File: src/rtl/cdc_hs_tx_if.sv
// cdc_hs_tx_if
// Bundles the word/handshake signals of the toggle-handshake CDC transmitter.
//   HsTx_DATA_IN   : word offered by the source logic
//   HsTx_VALID     : source has a word
//   HsTx_READY     : transmitter can accept a word
//   HsTx_DATA_OUT  : word held stable towards the destination domain
//   HsTx_REQ       : request toggle towards the destination domain
//   HsTx_ACK_ASYNC : acknowledge toggle returned by the destination (async)
//   HsTx_DONE      : one-cycle pulse when a transfer has been acknowledged
//   HsTx_ERR       : sticky protocol-error flag
// Modport "slave" is the transmitter itself; "master" is its environment.
interface cdc_hs_tx_if #(
  parameter int WIDTH = 8
);
  logic [WIDTH-1:0] HsTx_DATA_IN;
  logic             HsTx_VALID;
  logic             HsTx_READY;
  logic [WIDTH-1:0] HsTx_DATA_OUT;
  logic             HsTx_REQ;
  logic             HsTx_ACK_ASYNC;
  logic             HsTx_DONE;
  logic             HsTx_ERR;

  modport slave (
    input  HsTx_DATA_IN,
    input  HsTx_VALID,
    input  HsTx_ACK_ASYNC,
    output HsTx_READY,
    output HsTx_DATA_OUT,
    output HsTx_REQ,
    output HsTx_DONE,
    output HsTx_ERR
  );

  modport master (
    output HsTx_DATA_IN,
    output HsTx_VALID,
    output HsTx_ACK_ASYNC,
    input  HsTx_READY,
    input  HsTx_DATA_OUT,
    input  HsTx_REQ,
    input  HsTx_DONE,
    input  HsTx_ERR
  );
endinterface

File: src/rtl/cdc_hs_tx.sv
// cdc_hs_tx
// Transmitting end of the toggle-handshake clock-domain-crossing link.
// A word accepted over valid/ready is registered onto HsTx_DATA_OUT, the
// request line is toggled one cycle later, and the block waits until the
// synchronized acknowledge toggle matches the request again.
// Ports:
//   HsTx_CLK : sending-domain clock, rising edge
//   HsTx_RST : synchronous active-high reset
//   bus      : cdc_hs_tx_if.slave (data, valid/ready, req/ack, done, err)
// Parameters:
//   WIDTH  : data word width (>= 1)
//   STAGES : flop stages on the acknowledge synchronizer (>= 2)
//
// state      | meaning
// -----------+-------------------------------------------------------------
// S_IDLE     | ready for a new word; request and acknowledge should match
// S_SETUP    | data registered, request toggles on the next edge
// S_WAIT_ACK | request outstanding, waiting for the acknowledge to match
module cdc_hs_tx #(
  parameter int WIDTH  = 8,
  parameter int STAGES = 2
) (
  input  logic      HsTx_CLK,
  input  logic      HsTx_RST,
  cdc_hs_tx_if.slave bus
);

  typedef enum logic [1:0] {
    S_IDLE     = 2'd0,
    S_SETUP    = 2'd1,
    S_WAIT_ACK = 2'd2
  } state_t;

  state_t           state_q;
  state_t           state_d;

  logic [STAGES-1:0] ack_sync_q;
  logic              ack_s;

  logic [WIDTH-1:0]  data_q;
  logic              req_q;
  logic              done_q;
  logic              err_q;

  logic              ready;
  logic              capture;
  logic              toggle_req;
  logic              done_d;
  logic              err_set;

  // Acknowledge synchronizer; only the last stage is ever observed.
  always_ff @(posedge HsTx_CLK) begin
    if (HsTx_RST) begin
      ack_sync_q <= '0;
    end else begin
      ack_sync_q <= {ack_sync_q[STAGES-2:0], bus.HsTx_ACK_ASYNC};
    end
  end

  assign ack_s = ack_sync_q[STAGES-1];

  // READY is a state decode, held low during reset so nothing is accepted
  // on an edge that is also clearing the block.
  assign ready = (state_q == S_IDLE) && !HsTx_RST;

  always_ff @(posedge HsTx_CLK) begin
    if (HsTx_RST) begin
      state_q <= S_IDLE;
    end else begin
      state_q <= state_d;
    end
  end

  always_comb begin
    state_d    = state_q;
    capture    = 1'b0;
    toggle_req = 1'b0;
    done_d     = 1'b0;
    unique case (state_q)
      S_IDLE: begin
        if (bus.HsTx_VALID && ready) begin
          capture = 1'b1;
          state_d = S_SETUP;
        end
      end
      S_SETUP: begin
        // Data was registered on the previous edge, so the destination
        // never sees the request toggle before the word is stable.
        toggle_req = 1'b1;
        state_d    = S_WAIT_ACK;
      end
      S_WAIT_ACK: begin
        if (ack_s == req_q) begin
          done_d  = 1'b1;
          state_d = S_IDLE;
        end
      end
      default: begin
        state_d = S_IDLE;
      end
    endcase
  end

  // Outside WAIT_ACK the acknowledge has no reason to differ from the
  // request; a mismatch there means the far side toggled on its own.
  assign err_set = (state_q != S_WAIT_ACK) && (ack_s != req_q);

  always_ff @(posedge HsTx_CLK) begin
    if (HsTx_RST) begin
      data_q <= '0;
      req_q  <= 1'b0;
      done_q <= 1'b0;
      err_q  <= 1'b0;
    end else begin
      if (capture) begin
        data_q <= bus.HsTx_DATA_IN;
      end
      if (toggle_req) begin
        req_q <= ~req_q;
      end
      done_q <= done_d;
      if (err_set) begin
        err_q <= 1'b1;
      end
    end
  end

  assign bus.HsTx_READY    = ready;
  assign bus.HsTx_DATA_OUT = data_q;
  assign bus.HsTx_REQ      = req_q;
  assign bus.HsTx_DONE     = done_q;
  assign bus.HsTx_ERR      = err_q;

endmodule

File: src/flat_wrapper.sv
// flat-port wrapper written by rule: the top's interface ports become plain ports
module cdc_hs_tx_flat 
#(
  parameter int WIDTH  = 8,
  parameter int STAGES = 2
)
  (HsTx_CLK, HsTx_RST, bus_HsTx_DATA_IN, bus_HsTx_VALID, bus_HsTx_ACK_ASYNC, bus_HsTx_READY, bus_HsTx_DATA_OUT, bus_HsTx_REQ, bus_HsTx_DONE, bus_HsTx_ERR);
  cdc_hs_tx_if #(.WIDTH(WIDTH)) bus_i ();
  input  logic HsTx_CLK;
  input  logic HsTx_RST;
  input wire logic [$bits(bus_i.HsTx_DATA_IN)-1:0] bus_HsTx_DATA_IN;
  input wire logic [$bits(bus_i.HsTx_VALID)-1:0] bus_HsTx_VALID;
  input wire logic [$bits(bus_i.HsTx_ACK_ASYNC)-1:0] bus_HsTx_ACK_ASYNC;
  output wire logic [$bits(bus_i.HsTx_READY)-1:0] bus_HsTx_READY;
  output wire logic [$bits(bus_i.HsTx_DATA_OUT)-1:0] bus_HsTx_DATA_OUT;
  output wire logic [$bits(bus_i.HsTx_REQ)-1:0] bus_HsTx_REQ;
  output wire logic [$bits(bus_i.HsTx_DONE)-1:0] bus_HsTx_DONE;
  output wire logic [$bits(bus_i.HsTx_ERR)-1:0] bus_HsTx_ERR;
  assign bus_i.HsTx_DATA_IN = bus_HsTx_DATA_IN;
  assign bus_i.HsTx_VALID = bus_HsTx_VALID;
  assign bus_i.HsTx_ACK_ASYNC = bus_HsTx_ACK_ASYNC;
  assign bus_HsTx_READY = bus_i.HsTx_READY;
  assign bus_HsTx_DATA_OUT = bus_i.HsTx_DATA_OUT;
  assign bus_HsTx_REQ = bus_i.HsTx_REQ;
  assign bus_HsTx_DONE = bus_i.HsTx_DONE;
  assign bus_HsTx_ERR = bus_i.HsTx_ERR;
  cdc_hs_tx #(.WIDTH(WIDTH), .STAGES(STAGES)) u_core (.HsTx_CLK(HsTx_CLK), .HsTx_RST(HsTx_RST), .bus(bus_i));
endmodule
File: config.mk
export PLATFORM = asap7
export DESIGN_NAME = cdc_hs_tx_flat
export DESIGN_NICKNAME = d
export VERILOG_FILES = /design/src/rtl/cdc_hs_tx_if.sv /design/src/rtl/cdc_hs_tx.sv /design/src/flat_wrapper.sv
export SDC_FILE = /design/constraint.sdc
export NUM_CORES = 1
export LEC_CHECK = 0
export BUFFER_PORTS_ARGS = -buffer_cell BUFx2_ASAP7_75t_R
export CAP_MARGIN = 20
export CORE_UTILIZATION = 45
export CORNER = TC
export CTS_CLUSTER_SIZE = 16
export DETAILED_ROUTE_END_ITERATION = 7
export PLACE_DENSITY = 0.74
export SYNTH_ARGS = -nofsm -noshare
export SYNTH_HDL_FRONTEND = slang
export SYNTH_SLANG_ARGS = --single-unit
export TNS_END_PERCENT = 50
File: constraint.sdc
# times in ps, capacitances in fF
create_clock -name HsTx_CLK -period 290 [get_ports HsTx_CLK]
set_input_delay 14.5 -clock HsTx_CLK [delete_from_list [all_inputs] [get_ports HsTx_CLK]]
set_output_delay 14.5 -clock HsTx_CLK [all_outputs]
set_load 5 [all_outputs]
# --- Word-level counts from Yosys, hierarchy flattened ---
# Index checks and enable logic that the tools add are counted.
# W data, S select, Z words.
totals:
  regBits: 15
  latch_bits: 0
  ramBits: 0
  rom_bits: 0
  in_bits: 12
  output_inout_bits: 12
  elab_cells: 29
  mem_count: 0
classes:
  addsub: 0
  n_mul: 0
  div: 0
  n_lt_le_gt_ge: 0
  n_eq_ne: 7
  n_shift: 0
  mux: 7
  n_bitwise: 2
  n_reduce_logical: 7
op_table:
  columns: ["cell", "n"]
  rows:
  - ["$pmux W2 S3", 1]
  - ["$mux W1", 4]
  - ["$mux W2", 2]
  - ["$ne A2 B2 Y1 const B", 2]
  - ["$logic_and A1 B1 Y1", 3]
  - ["$eq A2 B1 Y1 const B", 1]
  - ["$eq A2 B2 Y1 const B", 1]
  - ["$logic_not A2 Y1", 1]
  - ["$ne A2 B1 Y1 const B", 1]
  - ["$not A1 Y1", 2]
  - ["$reduce_and A2 Y1", 1]
  - ["$reduce_or A2 Y1", 1]
  - ["$eq A1 B1 Y1", 1]
  - ["$logic_not A1 Y1", 1]
  - ["$ne A1 B1 Y1", 1]

# --- Longest topological paths before layout ---
# Gate-level depths: netlist of the first run.
depth:
  depth_word: 5
  mapped_depth: 4
  depth_no_buf: 3

# --- Worst setup path before layout of the first run ---
# No wires, ideal clock.
synth_timing:
  path_type: "register to register"
  start: "register u_core.state_q[0]"
  end: "register u_core.data_q[0], in the netlist u_core.bus.HsTx_DATA_OUT[0]"
  setup_time_ps: 6.8
  arrival_ps: 182.7
  required_ps: 283.2
  setup_slack_ps: 100.5
  path_stages_with_launch: 5
  path_buffers: 1
  period_less_slack_ps: 189.5
  cell_sequence: "DFFHQNx1 NAND3x2 BUFx12f NAND2x1 OA211x2"
synth_between:
  elab_chain_cells: 5
synth_lines:
  columns: ["item", "line", "source"]
  rows:
  - ["start, declared", "cdc_hs_tx.sv:34", "state_t state_q;"]
  - ["start signal, assigned", "cdc_hs_tx.sv:70", "state_q <= state_d;"]
  - ["$logic_not A2 Y1 (*)", "cdc_hs_tx.sv:64, cdc_hs_tx.sv:79", null]
  - ["$logic_and A1 B1 Y1", "cdc_hs_tx.sv:64", "assign ready = (state_q == S_IDLE) && !HsTx_RST;"]
  - ["$logic_and A1 B1 Y1", "cdc_hs_tx.sv:81", "if (bus.HsTx_VALID && ready) begin"]
  - ["$mux W1", "cdc_hs_tx.sv:81", null]
  - ["$mux W1 (*)", "cdc_hs_tx.sv:79", "unique case (state_q)"]
  - ["end signal, assigned", "cdc_hs_tx.sv:116", "data_q <= bus.HsTx_DATA_IN;"]
  - ["end, declared", "cdc_hs_tx.sv:40", "logic [WIDTH-1:0] data_q;"]
# Mark *: on every way between the ends. The rest lies on a longest branch, timed or not.
# A chain may end at the register's enable or synchronous reset.

# --- Worst setup path after layout of the first run ---
layout_timing:
  start: "register u_core.state_q[0]"
  end: "output bus_HsTx_READY"
layout_between:
  elab_chain_cells: 2
layout_lines:
  columns: ["item", "line", "source"]
  rows:
  - ["$logic_not A2 Y1", "cdc_hs_tx.sv:64", null]
  - ["$logic_and A1 B1 Y1", "cdc_hs_tx.sv:64", null]
  - ["end, declared", "flat_wrapper.sv:14", "output wire logic [$bits(bus_i.HsTx_READY)-1:0] bus_HsTx_READY;"]
# No other way between the ends.

==> results of run 1 <==
[routing by layer]
layer,share of wire,GRT usage,vias up
M7,0,0,-
M6,0,0,0
M5,0.074,0.0323,0
M4,0.096,0.0276,16
M3,0.40,0.0706,37
M2,0.43,0.0941,287
M1,-,-,270
[per-stage QoR]
step                      cell area, sq um  std cells
final                                 12.0        129
after global routing                  12.0        129
after CTS                             11.4        121
after detailed placement              10.8        113
after global placement                10.8        113
after floorplan                       8.60         62
[final cells by class]
type                    instances  share of cell area
clock buffers                   4              0.0243
well taps                      30              0.0730
inverters                      14              0.0511
multi-input cells              31               0.274
repair buffers                 35               0.213
flip-flops and latches         15               0.365
[cell families (layout without fill, tap and decap cells)]
kind of cell	Yosys count	in the layout	share of synthesized area
buf+inv	16	53	0.110
simple gates	19	19	0.220
compound gates	11	11	0.142
xor+xnor	1	1	0.0186
flops	15	15	0.508
[cells in the mapped netlist (all sizes together)]
cell and instances:
OR4 1, AND2 2, AND4 1, AND3 2, DFFHQN 15, BUF 2, XNOR2 1, OR3 2
NAND3 1, AOI21 1, INV 14, NOR2 1, OA211 8, NAND2 9, AO21 2
[placed cells by master, fill, tap and decap left out, types with 2 or more instances in the layout]
cell / n
AND2x2: 2
OA211x2: 8
AO21x1: 2
BUFx2: 39
NAND2x1: 9
INVx1: 14
AND3x1: 2
DFFHQNx1: 15
OR3x1: 2
[registers in the layout, indices dropped and copies added (netlist names)]
name / count
u_core.state_q: 2
u_core.bus.HsTx_ERR: 1
u_core.ack_sync_q: 2
u_core.bus.HsTx_REQ: 1
u_core.bus.HsTx_DATA_OUT: 8
u_core.bus.HsTx_DONE: 1
[power groups by stage]
stage / Clock [mW] / Sequential [mW] / Combinational, mW
2_1_floorplan: 0 / 0.0727 / 0.0227
3_5_place_dp: 0 / 0.0731 / 0.0293
5_1_grt: 0.0352 / 0.0709 / 0.0333
3_3_place_gp: 0 / 0.0731 / 0.0289
6_report: 0.0330 / 0.0706 / 0.0317
4_1_cts: 0.0329 / 0.0706 / 0.0302
[how the worst max path moves through the flow]
stage / from / cells after the start / end / slack [ps]
2_1_floorplan: u_core.state_q[0] / 4 / u_core.bus.HsTx_DATA_OUT[0] / 101
3_3_place_gp: u_core.state_q[0] / 2 / u_core.bus.HsTx_DATA_OUT[0] / 102
3_5_place_dp: u_core.state_q[0] / 2 / u_core.bus.HsTx_DATA_OUT[3] / 100
4_1_cts: u_core.state_q[0] / 2 / bus_HsTx_READY / 84
5_1_grt: u_core.state_q[0] / 2 / bus_HsTx_READY / 77
6_report: u_core.state_q[0] / 2 / bus_HsTx_READY / 84
[critical path, cell delays in order (launching register included)]
cell and delay, ps:
DFFHQNx1 82, AND3x1 37, BUFx2 29
[what timing repair did]
| item | CTS | global route |
|---|---|---|
| hold buffers | 4 | 8 |
| resized for setup | 0 | 0 |
| endpoints found under the hold margin | 4 | 8 |
==> impl_metrics.tcl, run 1 <==
set metrics [dict create \
    vias_per_cell 4.73 \
    yosys.cell_types.count 16 \
    synth-seq-cells 15 \
    portBuffers 23 \
    fp.dieW_microns 6.37 \
    startpoint_type "register" \
    r2r-start "u_core.state_q[0]" \
    switching_share 0.293 \
    die_h_microns 6.37 \
    cp_data_required_time_ps 276 \
    path_class "register to primary output" \
    dr_total_vias 610 \
    end_kind "primary output" \
    slew_headroom 0.759 \
    cts_root_buf "BUFx2" \
    boundaryPins 24 \
    nNetsFinal 112 \
    leakage_nw 9.37 \
    yosys.area.top_type_share 0.508 \
    m2_length_microns 58 \
    hold_viol 0 \
    wire_per_inst_microns 1.05 \
    seq_area_frac_synth 0.508 \
    synth_nets 74 \
    initial_core_util 0.492 \
    max_clock_freq_ghz 4.86 \
    post-route-util 0.685 \
    synth_area_sq_um 8.60 \
    holdPathStages 3 \
    dpl.hpwl_microns 105 \
    clkLatencyLatePin_ps 42 \
    power_uw 135 \
    yosys.area.top_type "DFFHQNx1" \
    r2r_slack_ps 97 \
    fin_crit_sh 0.709 \
    die-area_sq_um 40.6 \
    antenna_cells 0 \
    pre_cts_ws_ps 99.8 \
    grt_use_total 0.0446 \
    r2r_cells 3 \
    synth_area_leaders "DFFHQNx1 51%, OA211x2 11%, NAND2x1 9.2%, INVx1 7.1%, NAND3x2 3.4%" \
    wl_m4_microns 13 \
    cts-buffers-inserted 3 \
    dr.first_iter.drc_count 4 \
    setup-tns-final_ps 0 \
    core_sq_um 17.5 \
    gr-total-overflow 0 \
    pwr-share-comb 0.234 \
    status "finished clean" \
    yosysWarnings 1 \
    syn_to_final_growth_pct 39.3 \
    whs_ps 1.01 \
    power.internal_uw 95.7 \
    grt_pass1_wl_microns 226 \
    setup_ws_ps 84.4 \
    path_clk_slew_ps 26 \
    cp_max_fo 7 \
    syn_inst 62 \
    routed-wl-m3_microns 54 \
    regArea_sq_um 4.37 \
    drv_slew 0 \
    htreeDepth 1 \
    worstMarginPinSlew_ps 77.1 \
    vdd_drop_max_mv 2.76 \
    pwr-share-clk 0.244 \
    rr_endpoint "u_core.bus.HsTx_DATA_OUT[3]" \
    rows 15 \
    gp_congestion 0.469 \
    drtPass1Iterations 2 \
    clock_path_buffers 2 \
    min_to "u_core.ack_sync_q[1]" \
    hold_class "input pin to register" \
    hp-start "HsTx_RST" \
    grt_pass1_vias 591 \
    p_per_area_nw_per_um2 11300 \
    cts_setup_buffers 0 \
    rsz0062_at_grt "false" \
    antenna_left 0 \
    pwr-share-seq 0.522 \
    power.switching_uw 39.6 \
    clock_sinks 15 \
    nFillCells 105 \
    cts_tree "built" \
    skew_ps 2.09 \
    setup_viol 0 \
    multi_input_area_sq_um 3.28 \
    wl_microns 136 \
    cp.arrival_ps 191 \
    drive_above_1_share 0.515 \
    maxCapViolations 0 \
    drc_errors 0 \
    avgSynthCellArea_sq_um 0.139 \
    grt_max_degree 17 \
    period_minus_slack_ps 206 \
]
(Power assumes the default switching activity.)
==> run 2: changes to the inputs <==
Settings changed: ABC_AREA set to 1, PLACE_DENSITY 0.74 to 0.7.
Clock period 290 ps to 215 ps, I/O delays scaled along.
==> run 2 against run 1 <==
  * Utilization is 7.9 points lower
  * Die area is 25% higher
  * Final cell count is 15% higher
  * Sequential share of layout area is 7.2 points lower
  * Hold slack better by 1.2 ps
  * Register-to-register slack worse by 59 ps
  * Combinational power is 73% higher
  * Synthesized area is 38% higher
  * Critical path type unchanged
  * Largest cell class is now multi-input gates
  * Highest routed layer unchanged
==> impl_metrics.tcl, run 2 <==
set metrics [dict create \
    grt_max_degree 18 \
    synth_area_sq_um 11.9 \
    power_uw 208 \
    power.switching_uw 63.6 \
    placed_area_sq_um 14.0 \
    synth-seq-cells 15 \
    leakage_nw 11.4 \
    gr-total-overflow 0 \
    drv_slew 0 \
    switching_share 0.306 \
    nNetsFinal 125 \
    largest_reg_flops 8 \
    r2r_slack_ps 38 \
    syn_to_final_growth_pct 25.9 \
    maxCapViolations 0 \
    hold_class "input pin to register" \
    period_minus_slack_ps 194 \
    startpoint_type "register" \
    drc_errors 0 \
    cp_max_fo 5 \
    synth_commonest_cells "21 x INVx1, 15 x DFFHQNx1, 10 x AOI21x1, 8 x AO31x2, 8 x NOR2x2" \
    power.internal_uw 144 \
    yosysWarnings 1 \
    grt_pass1_wl_microns 288 \
    antenna_cells 0 \
    drtPass1Iterations 1 \
    layout_commonest_cell "BUFx2" \
    drive_above_1_share 0.500 \
    holdPathStages 4 \
    hp-start "bus_HsTx_DATA_IN[4]" \
    skew_ps 4.20 \
    syn_inst 83 \
    whs_ps 2.23 \
    cp_data_required_time_ps 204 \
    setup-tns-final_ps 0 \
    rr_endpoint "u_core.bus.HsTx_DATA_OUT[6]" \
    r2r-start "u_core.state_q[1]" \
    synth_nets 95 \
    avgSynthCellArea_sq_um 0.143 \
    worstMarginPinSlew_ps 96.6 \
    path_clk_slew_ps 30 \
    status "finished clean" \
    cts-buffers-inserted 3 \
    clock_path_buffers 2 \
    dr.first_iter.drc_count 0 \
    vias_per_cell 4.85 \
    m2_length_microns 70 \
    path_class "register to primary output" \
    clkLatencyLatePin_ps 44 \
    pwr-share-seq 0.440 \
    end_kind "primary output" \
    portBuffers 23 \
    cp.arrival_ps 183 \
    rows 18 \
    grt_use_total 0.0448 \
    yosys.area.top_type_share 0.369 \
    min_to "u_core.bus.HsTx_DATA_OUT[4]" \
    pwr-share-clk 0.296 \
    dr_total_vias 718 \
    die_h_microns 7.14 \
    postLayoutCellArea_sq_um 14.9 \
    initial_core_util 0.481 \
    core_sq_um 24.7 \
    yosysMostFrequentCell "INVx1" \
    rsz0062_at_grt "false" \
    hold_viol 0 \
    yosys.cell_types.count 18 \
    boundaryPins 24 \
    max_clock_freq_ghz 5.17 \
    p_per_area_nw_per_um2 13900 \
    routed-wl-m3_microns 70 \
    seq_area_frac_synth 0.369 \
    cts_tree "built" \
    wire_per_inst_microns 1.10 \
    fp.dieW_microns 7.14 \
    gp_congestion 0.466 \
    setup_viol 0 \
    grt_pass1_vias 728 \
    cts_root_buf "BUFx2" \
    wl_m4_microns 12 \
    r2r_cells 4 \
    antenna_left 0 \
    clock_sinks 15 \
    slew_headroom 0.698 \
    fin_crit_sh 0.900 \
    synth_area_leaders "DFFHQNx1 37%, AO31x2 16%, NOR2x2 9.8%, AOI21x1 9.8%, INVx1 7.7%" \
    post-route-util 0.606 \
    synthFlopType "DFFHQNx1" \
    yosys.area.top_type "DFFHQNx1" \
    mostFrequentLayoutCells "27 x BUFx2, 21 x INVx1, 15 x DFFHQNx1, 10 x AOI21x1" \
    vdd_drop_max_mv 5.32 \
    pwr-share-comb 0.264 \
    die-area_sq_um 50.9 \
    htreeDepth 1 \
    async_flop_share 0 \
    dpl.hpwl_microns 124 \
    wl_microns 163 \
]
-- run 2: cell types whose count changed in the layout (fill, tap and decap cells not counted), moves of 2 or more --
cell     delta
AO31x2      +8
NOR2x2      +8
NAND2x1     -5
BUFx3       +6
AOI21x1     +9
AO21x1      -2
BUFx2      -12
INVx1       +7
OA211x2     -8
-- run 2: kinds of logic after synthesis --
logic type,synth area share
AO/OA/AOI/OAI,0.256
XOR/XNOR,0.0135
buffers and inverters,0.145
flip-flops,0.369
AND/OR/NAND/NOR,0.217
-- run 2: cell type report --
type	count	area (sq um)
Clock buffer	4	0.423
Fill cell	145	9.72
Inverter	23	1.05
Multi-Input combinational cell	40	5.77
Sequential cell	15	4.37
Tap cell	36	1.05
Timing Repair Buffer	30	2.27
-- run 2: power groups by stage --
| stage | Clock (mW) | Combinational [mW] | Sequential (mW) |
|---|---|---|---|
| 6_report | 0.0615 | 0.0549 | 0.0915 |
| 2_1_floorplan | 0 | 0.0451 | 0.0950 |
| 3_3_place_gp | 0 | 0.0516 | 0.0951 |
| 4_1_cts | 0.0622 | 0.0532 | 0.0915 |
| 5_1_grt | 0.0655 | 0.0576 | 0.0918 |
| 3_5_place_dp | 0 | 0.0519 | 0.0953 |
-- run 2: metal layers --
layer,part of all wire,vias up,track usage
M1,-,308,-
M2,0.43,361,0.0985
M3,0.43,37,0.0774
M4,0.074,12,0.0157
M5,0.061,0,0.0304
M6,0,0,0
M7,0,-,0
-- run 2: worst max-delay path, cell delays in order (launching register included) --
cell      delay [ps]
DFFHQNx1          67
INVx3             20
NOR3x2            19
BUFx3             30
-- run 2: how the worst max path moves through the flow --
| stage | start | endpoint | slack, ps | depth (start not counted) |
|---|---|---|---|---|
| floorplan | u_core.state_q[1] | u_core.bus.HsTx_DATA_OUT[0] | 45 | 4 |
| global placement | u_core.state_q[1] | u_core.bus.HsTx_DATA_OUT[3] | 48 | 3 |
| detailed placement | u_core.state_q[1] | u_core.bus.HsTx_DATA_OUT[6] | 45 | 3 |
| CTS | u_core.state_q[0] | bus_HsTx_READY | 2 | 3 |
| global route | u_core.state_q[0] | bus_HsTx_READY | 14 | 3 |
| finish | u_core.state_q[0] | bus_HsTx_READY | 21 | 3 |
-- run 2: timing repair --
action / 4_1_cts / 5_1_grt
gates resized for setup: 0 / 1
endpoints found under the hold margin: 1 / 0
setup buffers: 1 / 3
hold buffers: 2 / 0
setup endpoints to repair: 1 / 1
pin swaps: 0 / 1
-- run 2: per-stage QoR --
step / worst slack [ps] / instances
floorplan: 44.5 / 83
global placement: 47.9 / 138
detailed placement: 45.0 / 138
CTS: 2.04 / 145
global route: 14.1 / 148
finish: 21.4 / 148
==> run 3: changes to the inputs <==
Settings changed: CORE_ASPECT_RATIO set to 1.25.
==> run 3 against run 2 <==
  * Clock skew is 0.86 ps lower
  * Register-to-register slack hardly changed
  * Highest routed layer unchanged
  * Hold slack worse by 2.1 ps
  * Combinational power is 2% higher
  * Flip-flop and latch count stayed put
==> impl_metrics.tcl, run 3 (same netlist as run 2, synthesis figures left out) <==
set metrics [dict create \
    cpLargestDelayFamily "flip-flops" \
    pwr-share-clk 0.295 \
    power.switching_uw 64.3 \
    wl_microns 163 \
    critPathBufInv 2 \
    setup-tns-final_ps 0 \
    leakage_nw 11.6 \
    dr.first_iter.drc_count 15 \
    period_minus_slack_ps 200 \
    startpoint_type "register" \
    path_class "register to primary output" \
    crit_path_cell_trace "INVx3, NOR3x2, BUFx4f" \
    dpl.hpwl_microns 126 \
    end_kind "primary output" \
    die-area_sq_um 51.0 \
    clkLatencyLatePin_ps 44 \
    cts-buffers-inserted 3 \
    dr_total_vias 706 \
    slowest_delay_ps 67 \
    vias_per_cell 4.58 \
    drc_errors 0 \
    worstMarginPinSlew_ps 92.9 \
    fp.dieW_microns 6.59 \
    layout_commonest_cell "BUFx2" \
    power_uw 209 \
    boundaryPins 24 \
    drive_above_1_share 0.509 \
    largest_reg_flops 8 \
    slowest_stage "DFFHQNx1" \
    grt_max_degree 18 \
    status "finished clean" \
    vdd_drop_max_mv 5.11 \
    pwr-share-comb 0.268 \
    cts_root_buf "BUFx2" \
    grt_pass1_vias 683 \
    clock_sinks 15 \
    antenna_left 0 \
    skew_ps 3.34 \
    antenna_cells 0 \
    nNetsFinal 127 \
    m2_length_microns 53 \
    cp_data_required_time_ps 204 \
    pwr-share-seq 0.437 \
    maxCapViolations 0 \
    wl_m4_microns 17 \
    rsz0062_at_grt "false" \
    power.internal_uw 145 \
    gp_congestion 0.478 \
    portBuffers 23 \
    cp_max_fo 7 \
    hold_class "input pin to register" \
    cts_tree "built" \
    hold_viol 0 \
    switching_share 0.307 \
    drtPass1Iterations 2 \
    initial_core_util 0.485 \
    routed-wl-m3_microns 78 \
    gr-total-overflow 0 \
    cp.arrival_ps 190 \
    rows 20 \
    grt_pass1_wl_microns 272 \
    grt_use_total 0.0441 \
    fin_crit_sh 0.932 \
    htreeDepth 1 \
    clock_path_buffers 2 \
    setup_viol 0 \
    mostFrequentLayoutCells "29 x BUFx2, 21 x INVx1, 15 x DFFHQNx1, 10 x AOI21x1" \
    path_clk_slew_ps 29 \
    p_per_area_nw_per_um2 13700 \
    syn_to_final_growth_pct 28.4 \
    slew_headroom 0.710 \
    drv_slew 0 \
    die_h_microns 7.74 \
    wire_per_inst_microns 1.06 \
    max_clock_freq_ghz 4.99 \
    core_sq_um 24.5 \
]
## run 3: worst paths after layout
kind | from | to | slack [ps] | depth (start not counted)
hold reg to reg | u_core.ack_sync_q[0] | u_core.ack_sync_q[1] | 49 | 1
setup / recovery | u_core.state_q[0] | bus_HsTx_READY | 15 | 3
hold / removal | HsTx_RST | u_core.state_q[1] | 0.08 | 2
setup reg to reg | u_core.state_q[0] | u_core.bus.HsTx_DATA_OUT[1] | 38 | 5
## run 3: area by class of cell
type	instances	area, sq um
Tap cell	40	1.17
Timing Repair Buffer	32	2.45
Inverter	23	1.05
Clock buffer	4	0.423
Sequential cell	15	4.37
Multi-Input combinational cell	40	5.77
Fill cell	140	9.26
## run 3: per-stage QoR
step,area [sq um],hold slack (ps),cells,util,setup WS [ps]
after global routing,15.2,0.576,154,0.622,6.98
after floorplan,11.9,17.8,83,-,44.5
after global placement,14.0,34.7,141,0.573,47.0
after CTS,14.7,0.227,148,0.601,2.21
after detailed placement,14.0,34.8,141,0.573,44.8
final,15.2,0.0844,154,0.622,14.7
## run 3: layer usage
layer | part of all wire | up-vias | global-route usage
M5 | 0.080 | 0 | 0.0330
M3 | 0.48 | 36 | 0.0824
M6 | 0 | 0 | 0
M1 | - | 312 | -
M2 | 0.33 | 342 | 0.0751
M7 | 0 | - | 0
M4 | 0.10 | 16 | 0.0286
## run 3: power groups by stage
stage	registers (mW)	logic (mW)	clock network, mW
after global routing	0.0918	0.0583	0.0650
after detailed placement	0.0952	0.0516	0
final	0.0915	0.0560	0.0618
after CTS	0.0915	0.0530	0.0627
after floorplan	0.0950	0.0451	0
after global placement	0.0951	0.0512	0
## run 3: what timing repair did
action	4_1_cts	5_1_grt
setup buffers	1	4
resized for setup	1	1
hold endpoints to repair	1	2
hold buffers	2	2
endpoints found under the setup margin	1	1
pin swaps	0	1
